===== config.mk =====
export PLATFORM = ihp-sg13g2
export DESIGN_NAME = dff_pipe
export DESIGN_NICKNAME = d
export VERILOG_FILES = /design/src/rtl/dff_pipe_pkg.sv /design/src/rtl/dff_pipe_stage.sv /design/src/rtl/dff_pipe.sv
export SDC_FILE = /design/constraint.sdc
export NUM_CORES = 1
export LEC_CHECK = 0
export ABC_AREA = 1
export ABC_CLOCK_PERIOD_IN_PS = 1400
export BUFFER_PORTS_ARGS = -buffer_cell sg13g2_buf_2
export CAP_MARGIN = 10
export CORE_AREA = 18 18 94 97
export CTS_CLUSTER_DIAMETER = 50
export DETAILED_ROUTE_END_ITERATION = 8
export DIE_AREA = 0 0 112 115
export PLACE_DENSITY = 0.86
export SYNTH_ARGS = -nofsm -noshare
export SYNTH_HDL_FRONTEND = slang
export SYNTH_SLANG_ARGS = --single-unit

===== constraint.sdc =====
create_clock -name clk -period 1.4 [get_ports clk]
set_input_delay 0.14 -clock clk [delete_from_list [all_inputs] [get_ports clk]]
set_output_delay 0.14 -clock clk [all_outputs]
set_load 0.02 [all_outputs]

===== src/rtl/dff_pipe_pkg.sv =====
// dff_pipe_pkg: shared constants and helpers for the dff_pipe elastic pipeline.
//   CLK_RISE / CLK_FALL : values for the CLK_EDGE parameter
//   occ_width(depth)    : bit width needed to count 0..depth valid stages
package dff_pipe_pkg;

   localparam int CLK_RISE = 1;
   localparam int CLK_FALL = 0;

   function automatic int occ_width(input int depth);
      return $clog2(depth + 1);
   endfunction

endpackage


===== src/rtl/dff_pipe_stage.sv =====
// dff_pipe_stage: one valid+data register stage of the elastic pipeline.
// Ports:
//   clk      clock, active edge chosen by CLK_EDGE
//   clr      asynchronous active-high clear (valid=0, data=RESET_VAL)
//   en       clock enable; low holds all state
//   flush    synchronous flush (valid=0, data held) when en=1
//   load     stage may take new contents (downstream ready)
//   valid_i  incoming valid from previous stage / accept
//   data_i   incoming payload
//   valid_o  stage valid
//   data_o   stage payload
module dff_pipe_stage
   import dff_pipe_pkg::*;
#(
   parameter int               WIDTH     = 8,
   parameter int               CLK_EDGE  = CLK_RISE,
   parameter logic [WIDTH-1:0] RESET_VAL = '0
) (
   input  logic             clk,
   input  logic             clr,
   input  logic             en,
   input  logic             flush,
   input  logic             load,
   input  logic             valid_i,
   input  logic [WIDTH-1:0] data_i,
   output logic             valid_o,
   output logic [WIDTH-1:0] data_o
);

   logic             valid_q, valid_d;
   logic [WIDTH-1:0] data_q, data_d;

   // Data only moves with a valid item so bubbles never overwrite payload.
   always_comb begin
      valid_d = valid_q;
      data_d  = data_q;
      if (en) begin
         if (flush) begin
            valid_d = 1'b0;
         end else if (load) begin
            valid_d = valid_i;
            if (valid_i) begin
               data_d = data_i;
            end
         end
      end
   end

   generate
      if (CLK_EDGE == CLK_RISE) begin : g_rise
         always_ff @(posedge clk or posedge clr) begin
            if (clr) begin
               valid_q <= 1'b0;
               data_q  <= RESET_VAL;
            end else begin
               valid_q <= valid_d;
               data_q  <= data_d;
            end
         end
      end else begin : g_fall
         always_ff @(negedge clk or posedge clr) begin
            if (clr) begin
               valid_q <= 1'b0;
               data_q  <= RESET_VAL;
            end else begin
               valid_q <= valid_d;
               data_q  <= data_d;
            end
         end
      end
   endgenerate

   assign valid_o = valid_q;
   assign data_o  = data_q;

endmodule


===== src/rtl/dff_pipe.sv =====
// dff_pipe: WIDTH-bit elastic register pipeline of DEPTH stages with
// valid/ready on both ends, bubble collapsing, clock enable, synchronous
// flush, async clear and selectable active clock edge.
// Ports:
//   clk, clr            clock (edge per CLK_EDGE) / async active-high clear
//   en, flush           clock enable / synchronous flush
//   in_valid, in_ready, in_data      upstream handshake and payload
//   out_valid, out_ready, out_data   downstream handshake and payload
//   occupancy           registered count of valid stages
module dff_pipe
   import dff_pipe_pkg::*;
#(
   parameter int               WIDTH     = 8,
   parameter int               DEPTH     = 4,
   parameter int               CLK_EDGE  = CLK_RISE,
   parameter logic [WIDTH-1:0] RESET_VAL = '0
) (
   input  logic                          clk,
   input  logic                          clr,
   input  logic                          en,
   input  logic                          flush,
   input  logic                          in_valid,
   output logic                          in_ready,
   input  logic [WIDTH-1:0]              in_data,
   output logic                          out_valid,
   input  logic                          out_ready,
   output logic [WIDTH-1:0]              out_data,
   output logic [occ_width(DEPTH)-1:0]   occupancy
);

   localparam int OW = occ_width(DEPTH);

   logic [DEPTH-1:0] valid;
   logic [WIDTH-1:0] data [DEPTH];
   logic [DEPTH-1:0] vin;
   logic [WIDTH-1:0] din  [DEPTH];
   logic [DEPTH:0]   rdy;
   logic             accept, drain;
   logic [OW-1:0]    occ_q, occ_d;

   // Ready ripples from the output back to the input; a stage is free if it
   // is empty or the stage after it can move.
   always_comb begin
      rdy        = '0;
      rdy[DEPTH] = out_ready;
      for (int unsigned k = 0; k < DEPTH; k++) begin
         rdy[DEPTH-1-k] = !valid[DEPTH-1-k] | rdy[DEPTH-k];
      end
   end

   assign in_ready  = en & ~flush & rdy[0];
   assign out_valid = en & ~flush & valid[DEPTH-1];
   assign out_data  = data[DEPTH-1];
   assign accept    = in_valid & in_ready;
   assign drain     = out_valid & out_ready;

   generate
      for (genvar i = 0; i < DEPTH; i++) begin : g_stage
         if (i == 0) begin : g_head
            assign vin[i] = accept;
            assign din[i] = in_data;
         end else begin : g_body
            assign vin[i] = valid[i-1];
            assign din[i] = data[i-1];
         end

         dff_pipe_stage #(
            .WIDTH     (WIDTH),
            .CLK_EDGE  (CLK_EDGE),
            .RESET_VAL (RESET_VAL)
         ) u_stage (
            .clk     (clk),
            .clr     (clr),
            .en      (en),
            .flush   (flush),
            .load    (rdy[i]),
            .valid_i (vin[i]),
            .data_i  (din[i]),
            .valid_o (valid[i]),
            .data_o  (data[i])
         );
      end
   endgenerate

   // accept/drain are already zero when en=0 or flush=1.
   always_comb begin
      occ_d = occ_q;
      if (en) begin
         if (flush) begin
            occ_d = '0;
         end else begin
            occ_d = occ_q + OW'(accept) - OW'(drain);
         end
      end
   end

   generate
      if (CLK_EDGE == CLK_RISE) begin : g_occ_rise
         always_ff @(posedge clk or posedge clr) begin
            if (clr) occ_q <= '0;
            else     occ_q <= occ_d;
         end
      end else begin : g_occ_fall
         always_ff @(negedge clk or posedge clr) begin
            if (clr) occ_q <= '0;
            else     occ_q <= occ_d;
         end
      end
   endgenerate

   assign occupancy = occ_q;

endmodule


==> flow_summary.toml, run 1 <==
[global_routing]
grt_usage_pct = 5.21
grt_overflow = 0
grt_max_degree = 9
grt_pass1_wl_um = 7110
antenna_found_initial = 0
grt_pass1_vias = 1158

[timing]
min_period_ns = 1.23
finalHoldViolations = 0
setup_violations = 0
period_share_pct = 88.1
setup-tns-final_ns = 0
hold_ws_ns = 0.103
rsz0062_at_grt = "false"
slew_headroom_pct = 90.9
fmaxAchievable_ghz = 0.811
worstMarginPinSlew_ns = 0.228
clock_skew_ns = 0.00262
fanout_violations = 0
maxSlewViolCount = 0

[critical_path]
crit_top_cell = "nand2_1"
critical_path_class = "reg2reg"
rr_endpoint = "occupancy[2]"
crit_start = "g_stage[3].u_stage.valid_o"
crit_family = "simple AND/OR/NAND/NOR gates"
ff2ff_setup_slack_ns = 0.17
slowest_stage = "dfrbpq_1"
worstPathCellList = "inv_2, nor2_2, nand4_1, nand3_1, nand2b_2, xnor2_1, nand2_1, nand2_1, nand2_1, nand3_1, nand2_1"
crit_required_ns = 1.50
path_buf_inv = 1
startpoint_type = "flip-flop"
crit_path_end_kind = "flip-flop"
arrival_ns = 1.33
rr_worst_depth = 11
cpPeakStageDelay_ns = 0.20
critPathMaxFanout = 4
regToRegStartpoint = "g_stage[3].u_stage.valid_o"

[placement]
place_congestion = 0.472
port_buffers = 26
dp_hpwl_um = 3560

[synth]
synth_area_um2 = 3030
ys.flop_type = "dfrbpq_1"
synthCells = 158
synth_top_area_share_pct = 63.1
ys_types = 17
yosysWarnings = 1
syn-mean-instance-area_um2 = 19.2
seq_area_frac_synth_pct = 63.1
ys_seq_elements = 39
syn_nets = 172
yosysTopAreaCell = "dfrbpq_1"
netlist_top_cells_area = "dfrbpq_1 (63%), mux2_1 (9.6%), o21ai_1 (4.5%)"
synth_common_cells = "dfrbpq_1 (39), inv_1 (17), nand2_1 (17), mux2_1 (16), o21ai_1 (15)"
synth.most_common_cell = "dfrbpq_1"

[pwr]
irDropWorstVdd_uv = 3690
power_switching_uw = 500
power_uw = 2820
p_int_uw = 2320
clock_power_share_pct = 16.3
power_density_nw_per_um2 = 831
power_frac_comb_pct = 12.7
p_leak_uw = 0.166
seqPwrFrac_pct = 70.9
swShare_pct = 17.7

[clocking]
postCtsHoldBufs = 0
h-tree-depth = 3
clk_pin_slew_ns = 0.04
cts_buffers = 9
cts_resized = 0
clock-sinks = 39
postCtsSetupRepairBufs = 0
clk_latency_ns = 0.22
cts_buffer_depth = 2
cts_tree = "built"
clockRootBuffer = "buf_4"

[min_path]
hold_start = "in_data[6]"
hp-class = "in2reg"
worstHoldEndpoint = "g_stage[0].u_stage.data_o[6]"
hold_depth = 3

[final_layout]
drive_gt1_share_pct = 21.2
n_antenna_cell = 0
nets = 208
nFillCells = 276
area_growth_syn_to_layout_pct = 11.9

[die]
die_y_um = 115
tap_cells = 0
rows = 20
start_util_pct = 53.1
die_x_um = 112
ios = 27
core_um2 = 5700
die_area_um2 = 12900

[drt]
first_iter_violations = 95
drt-total-wl_um = 4450
via_per_inst = 5.97
drcViolationCount = 0
ant_nets = 0
vias = 1152
wire_per_inst_um = 23.0
dr.pass1.iters = 4

[run]
max-cap-violations = 0

[run_status]
status = "completed"
-- layer usage --
layer   wire, µm  global-route usage [%]  up-vias
Metal5         0                       0        -
Metal4       122                       0        0
Metal3      1810                    7.31       32
Metal2      2510                    14.6      505
Metal1         -                       -      615
-- per-stage QoR --
stage	area [µm²]	util, %	instances	setup WS [ns]
2_1_floorplan	3030	-	158	0.371
3_3_place_gp	3250	57.1	183	0.249
3_5_place_dp	3250	57.1	183	0.146
4_1_cts	3390	59.5	193	0.183
5_1_grt	3390	59.5	193	0.0569
6_report	3390	59.5	193	0.166
-- worst register-to-register path, stage delays in order (launching register included) --
cell	delay, ns
dfrbpq_1	0.20
inv_2	0.05
nor2_2	0.07
nand4_1	0.13
nand3_1	0.09
nand2b_2	0.10
xnor2_1	0.17
nand2_1	0.10
nand2_1	0.06
nand2_1	0.06
nand3_1	0.04
nand2_1	0.05
-- cell families after synthesis --
group / count (synthesis) / synth area share, %
buf+inv: 33 / 7.01
simple gates: 40 / 10.7
compound gates: 28 / 8.57
flops: 39 / 63.1
mux: 16 / 9.59
xor+xnor: 2 / 0.959
-- area by class of cell --
class | instances | area [µm²] | share of cell area (%)
sequential | 39 | 1910 | 56.4
multi-input combinational | 86 | 904 | 26.7
timing repair buffer | 39 | 330 | 9.75
clock buffer | 9 | 131 | 3.86
inverter | 19 | 107 | 3.16
clock inverter | 1 | 5.44 | 0.161
-- worst max path at each step --
| stage | end | slack, ns | depth (start not counted) |
|---|---|---|---|
| final | occupancy[2] | 0.17 | 11 |
| after floorplan | g_stage[0].u_stage.data_o[0] | 0.37 | 1 |
| after global routing | occupancy[2] | 0.06 | 11 |
| after detailed placement | occupancy[2] | 0.15 | 11 |
| after CTS | occupancy[2] | 0.18 | 11 |
| after global placement | occupancy[2] | 0.25 | 11 |
-- registers in the layout (all words and copies together) (netlist names) --
signal,count
g_stage.u_stage.valid_o,4
g_stage.u_stage.data_o,32
occupancy,3
-- power groups by stage --
| stage | clock (µW) | combinational [µW] | sequential (µW) |
|---|---|---|---|
| final | 460 | 359 | 2000 |
| after detailed placement | 0 | 364 | 2020 |
| after floorplan | 0 | 268 | 1990 |
| after global routing | 520 | 406 | 2020 |
| after global placement | 0 | 349 | 2000 |
| after CTS | 474 | 367 | 2000 |
-- placed cells by master, fill, tap and decap left out --
cell,count
a21oi_1,12
a21oi_2,1
buf_1,13
buf_2,26
buf_4,9
dfrbpq_1,39
inv_1,18
inv_2,2
mux2_1,16
nand2_1,17
nand2b_2,1
nand3_1,7
nand4_1,2
nor2_1,11
nor2_2,2
o21ai_1,15
xnor2_1,1
xor2_1,1
(Power assumes the default switching activity.)
==> run 2: changes to the inputs <==
--- a/config.mk
+++ b/config.mk
@@ -7,7 +7,7 @@
 export LEC_CHECK = 0
 export ABC_AREA = 1
 export ABC_CLOCK_PERIOD_IN_PS = 1400
-export BUFFER_PORTS_ARGS = -buffer_cell sg13g2_buf_2
+export BUFFER_PORTS_ARGS = -buffer_cell sg13g2_buf_4
 export CAP_MARGIN = 10
 export CORE_AREA = 18 18 94 97
 export CTS_CLUSTER_DIAMETER = 50
==> run 2 against run 1 <==
Core utilization rose by 2.6 points. Global-route usage up 0.33 points. Critical path depth did not move. Combinational power increased by 15%. First-iteration DRC count up 12%. Non-clock buffer count unchanged. Largest cell class unchanged. Largest power group unchanged.
==> flow_summary.toml, run 2 (synthesis results as in run 1) <==
[clocking]
clock-sinks = 39
h-tree-depth = 3
postCtsHoldBufs = 0
cts_buffers = 9
clk_latency_ns = 0.22
clockRootBuffer = "buf_4"
cts_buffer_depth = 2
cts_tree = "built"
clk_pin_slew_ns = 0.04

[drt]
wire_per_inst_um = 24.2
drcViolationCount = 0
wl_metal2_um = 2730
via_per_inst = 6.02
vias = 1161
dr.pass1.iters = 4
route.metal3.wl_um = 1840
first_iter_violations = 106
routed-wl-metal4_um = 112
ant_nets = 0
drt-total-wl_um = 4680

[pwr]
power_switching_uw = 521
clock_power_share_pct = 16.1
power_uw = 2880
power_frac_comb_pct = 14.3
p_leak_uw = 0.159
power_density_nw_per_um2 = 815
seqPwrFrac_pct = 69.6
irDropWorstVdd_uv = 4710
swShare_pct = 18.1
p_int_uw = 2360

[final_layout]
drive_gt1_share_pct = 23.3
nets = 208
final_common_cell = "dfrbpq_1"
most-common-layout-cells = "dfrbpq_1 (39), buf_4 (35), inv_1 (18)"
final_area_um2 = 3540
largest_register_ffs = 32
n_antenna_cell = 0
area_growth_syn_to_layout_pct = 16.8
fin_util_pct = 62.1

[run_status]
status = "completed"

[critical_path]
crit_required_ns = 1.50
critical_path_class = "reg2reg"
slowest_stage = "dfrbpq_1"
startpoint_type = "flip-flop"
cpPeakStageDelay_ns = 0.20
crit_top_cell = "nand2_1"
crit_family = "simple AND/OR/NAND/NOR gates"
critPathMaxFanout = 4
ff2ff_setup_slack_ns = 0.16
arrival_ns = 1.34
worstPathCellList = "inv_2, nor2_2, nand4_1, nand3_1, nand2b_2, xnor2_1, nand2_1, nand2_1, nand2_1, nand3_1, nand2_1"
path_buf_inv = 1
crit_path_end_kind = "flip-flop"

[timing]
setup_violations = 0
min_period_ns = 1.24
slew_headroom_pct = 90.2
finalHoldViolations = 0
worstMarginPinSlew_ns = 0.246
setup-tns-final_ns = 0
hold_ws_ns = 0.0990
clock_skew_ns = 0.00511
fmaxAchievable_ghz = 0.808
rsz0062_at_grt = "false"
fanout_violations = 0
period_share_pct = 88.4
maxSlewViolCount = 0

[placement]
dp_hpwl_um = 3780
place_congestion = 0.471
placed_area_um2 = 3390
port_buffers = 26

[global_routing]
grt_pass1_wl_um = 7540
antenna_found_initial = 0
grt_usage_pct = 5.54
grt_pass1_vias = 1175
grt_max_degree = 9
grt_overflow = 0

[min_path]
hp-class = "in2reg"

[die]
ios = 27
tap_cells = 0
start_util_pct = 53.1
die_area_um2 = 12900
die_x_um = 112
core_um2 = 5700
rows = 20
die_y_um = 115

[run]
max-cap-violations = 0
==> run 2: cell count changes in the layout (fill, tap and decap cells not counted) <==
cell   change
buf_2     -22
buf_1      -4
buf_4     +26
==> run 2: power by group through the flow <==
stage                     Combinational, µW  Clock, µW  Sequential (µW)
after floorplan                         268          0             1990
final                                   413        465             2010
after detailed placement                417          0             2030
after global placement                  394          0             2010
after global routing                    454        525             2030
after CTS                               418        478             2010
==> run 2: worst paths after layout <==
path,end,depth (start not counted),from
max in group asynchronous,occupancy[0],4,clr
hold reg to reg,g_stage[3].u_stage.data_o[7],2,g_stage[3].u_stage.data_o[7]
setup reg to reg,occupancy[2],11,g_stage[3].u_stage.valid_o
setup / recovery,occupancy[2],11,g_stage[3].u_stage.valid_o
min in group asynchronous,g_stage[0].u_stage.data_o[0],2,clr
hold / removal,occupancy[1],2,en
==> run 2: layout make-up <==
type,count,area (µm²)
Timing Repair Buffer,39,479
Sequential cell,39,1910
Multi-Input combinational cell,86,904
Inverter,19,107
Fill cell,279,2160
Clock buffer,9,131
Clock inverter,1,5.44
==> run 2: through the flow <==
step                std cells  worst slack (ns)
global placement          182             0.239
finish                    193             0.162
floorplan                 158             0.371
global route              193            0.0339
CTS                       192             0.152
detailed placement        182             0.111
==> run 2: what timing repair did <==
action / in CTS / in global routing
setup endpoints to repair: 0 / 1
setup buffers: 0 / 1
gates resized for setup: 0 / 0
==> run 2: metal layers <==
metal	global-route usage (%)	share of wire, %	up-vias
Metal1	-	-	611
Metal2	16.3	58	521
Metal3	7.19	39	29
Metal4	0	2.4	0
Metal5	0	0	-
==> run 3: changes to the inputs <==
--- a/config.mk
+++ b/config.mk
@@ -5,7 +5,7 @@
 export SDC_FILE = /design/constraint.sdc
 export NUM_CORES = 1
 export LEC_CHECK = 0
-export ABC_AREA = 1
+export ABC_AREA = 0
 export ABC_CLOCK_PERIOD_IN_PS = 1400
 export BUFFER_PORTS_ARGS = -buffer_cell sg13g2_buf_4
 export CAP_MARGIN = 10
==> run 3 against run 2 <==
Worst hold slack gained 0.015 ns. Via count shrank 12%. Sequential cell count is the same. Core utilization grew 0.38 points. Global-route usage shrank 0.71 points. Clock power shrank 0.9%. Final cell count shrank 13%. Total power shrank 5.4%. Clock-buffer cell count is the same. Register-to-register slack gained 0.12 ns. Combinational power shrank 29%. Highest routed layer unchanged.
==> flow_summary.toml, run 3 <==
[run_status]
status = "completed"

[timing]
maxSlewViolCount = 0
rsz0062_at_grt = "false"
setup_violations = 0
period_share_pct = 79.8
fmaxAchievable_ghz = 0.895
min_period_ns = 1.12
setup-tns-final_ns = 0
worstMarginPinSlew_ns = 0.382
clock_skew_ns = 0.00379
fanout_violations = 0
slew_headroom_pct = 84.8
finalHoldViolations = 0

[clocking]
cts_buffers = 9
clk_pin_slew_ns = 0.04
cts_tree = "built"
clock-sinks = 39
clockRootBuffer = "buf_4"
cts_resized = 0
h-tree-depth = 3
postCtsHoldBufs = 0
cts_buffer_depth = 2
postCtsSetupRepairBufs = 0
clk_latency_ns = 0.22

[pwr]
irDropWorstVdd_uv = 6980
power_uw = 2730
power_density_nw_per_um2 = 766
p_leak_uw = 0.159

[critical_path]
critical_path_class = "reg2reg"
slowest_stage = "o21ai_1"
crit_required_ns = 1.48
rr_worst_depth = 5
crit_top_cell = "o21ai_1"
cp.depth = 5
critPathMaxFanout = 5
crit_path_end_kind = "flip-flop"
arrival_ns = 1.20
path_buf_inv = 0
worstPathCellList = "nand3b_1, o21ai_1, mux2_2, a21oi_1, o21ai_1"
regToRegStartpoint = "g_stage[2].u_stage.valid_o"
crit_family = "compound AO/OA/AOI/OAI gates"
startpoint_type = "flip-flop"
crit_start = "g_stage[2].u_stage.valid_o"
cpPeakStageDelay_ns = 0.25

[drt]
first_iter_violations = 30
via_per_inst = 6.15
vias = 1027
drt-total-wl_um = 4100
wire_per_inst_um = 24.5
dr.pass1.iters = 4
drcViolationCount = 0
ant_nets = 0

[synth]
synth-compound-area-share_pct = 5.62
ys_seq_elements = 39
syn-mean-instance-area_um2 = 23.0
synth.most_common_cell = "dfrbpq_1"
ys.flop_type = "dfrbpq_1"
netlist_top_cells_area = "dfrbpq_1 (62%), mux2_1 (19%), o21ai_1 (2.1%)"
yosysTopAreaCell = "dfrbpq_1"
seq_area_frac_synth_pct = 62.4
syn_nets = 147
yosysWarnings = 1
muxShareOfSynthArea_pct = 19.6
synthCells = 133
synth_xor_area_share_pct = 0
synth_comb_area_leader = "multiplexers"
synth-simple-area-share_pct = 7.76
synth_top_area_share_pct = 62.4
ys_types = 25
synth_common_cells = "dfrbpq_1 (39), mux2_1 (32), buf_1 (8), inv_1 (8), o21ai_1 (7)"
synth_area_um2 = 3060

[die]
start_util_pct = 53.8
ios = 27
core_um2 = 5700
die_area_um2 = 12900
die_x_um = 112
tap_cells = 0
die_y_um = 115
rows = 20

[placement]
dp_hpwl_um = 3220
place_congestion = 0.487
port_buffers = 26

[global_routing]
grt_pass1_vias = 1068
grt_overflow = 0
antenna_found_initial = 0
grt_pass1_wl_um = 6600
grt_usage_pct = 4.83
grt_max_degree = 9

[min_path]
hold_depth = 2
hold_start = "in_data[4]"
hp-class = "in2reg"

[final_layout]
final_common_cell = "dfrbpq_1"
area_growth_syn_to_layout_pct = 16.2
largest_register_ffs = 32
drive_gt1_share_pct = 25.1
most-common-layout-cells = "dfrbpq_1 (39), buf_4 (35), mux2_1 (32)"
nFillCells = 271
nets = 182
n_antenna_cell = 0

[run]
max-cap-violations = 0
-- run 3: changes by cell type after synthesis, moves of 3 or more --
cell,previous run,this run
nand3_1,7,2
a22oi_1,0,5
o21ai_1,15,7
and2_1,0,3
buf_1,12,8
inv_1,17,8
nand2_1,17,6
a21oi_1,12,3
nor2_1,11,1
mux2_1,16,32
-- run 3: through the flow --
stage / instances / worst slack [ns] / area [µm²] / hold slack [ns] / utilization [%]
2_1_floorplan: 133 / 0.373 / 3060 / 0.265 / -
3_3_place_gp: 157 / 0.286 / 3420 / 0.309 / 60.1
3_5_place_dp: 157 / 0.266 / 3420 / 0.310 / 60.1
4_1_cts: 167 / 0.281 / 3560 / 0.104 / 62.5
5_1_grt: 167 / 0.142 / 3560 / 0.0883 / 62.5
6_report: 167 / 0.283 / 3560 / 0.114 / 62.5
-- run 3: cells by family (layout without fill, tap and decap cells) --
| logic type | Yosys count | in the layout |
|---|---|---|
| flops | 39 | 39 |
| compound gates | 17 | 17 |
| mux | 33 | 33 |
| buf+inv | 20 | 54 |
| simple gates | 24 | 24 |
-- run 3: path summary, 6_finish.rpt --
check	endpoint	slack, ns
max	occupancy[0]	0.28
min	g_stage[0].u_stage.data_o[4]	0.11
max reg2reg	occupancy[0]	0.28
min reg2reg	g_stage[2].u_stage.data_o[2]	0.32
max in group asynchronous	g_stage[3].u_stage.data_o[2]	0.83
min in group asynchronous	g_stage[0].u_stage.data_o[0]	0.20
-- run 3: cell type report --
class                      count  area [µm²]  area share (%)
multi-input combinational     74        1010            28.4
inverter                      10        65.3            1.84
sequential                    39        1910            53.7
clock inverter                 1        5.44           0.153
timing repair buffer          34         435            12.2
clock buffer                   9         131            3.67
-- run 3: layer usage --
layer	wire length, µm	track usage, %	vias to the layer above
Metal5	0	0	-
Metal4	61	0	0
Metal3	1740	7.33	10
Metal2	2300	12.7	455
Metal1	-	-	562
-- run 3: power breakdown --
| group | internal [µW] | switching, µW | total, µW |
|---|---|---|---|
| registers | 1870 | 102 | 1970 |
| logic | 193 | 101 | 295 |
| clock network | 237 | 224 | 461 |
| total | 2300 | 427 | 2730 |
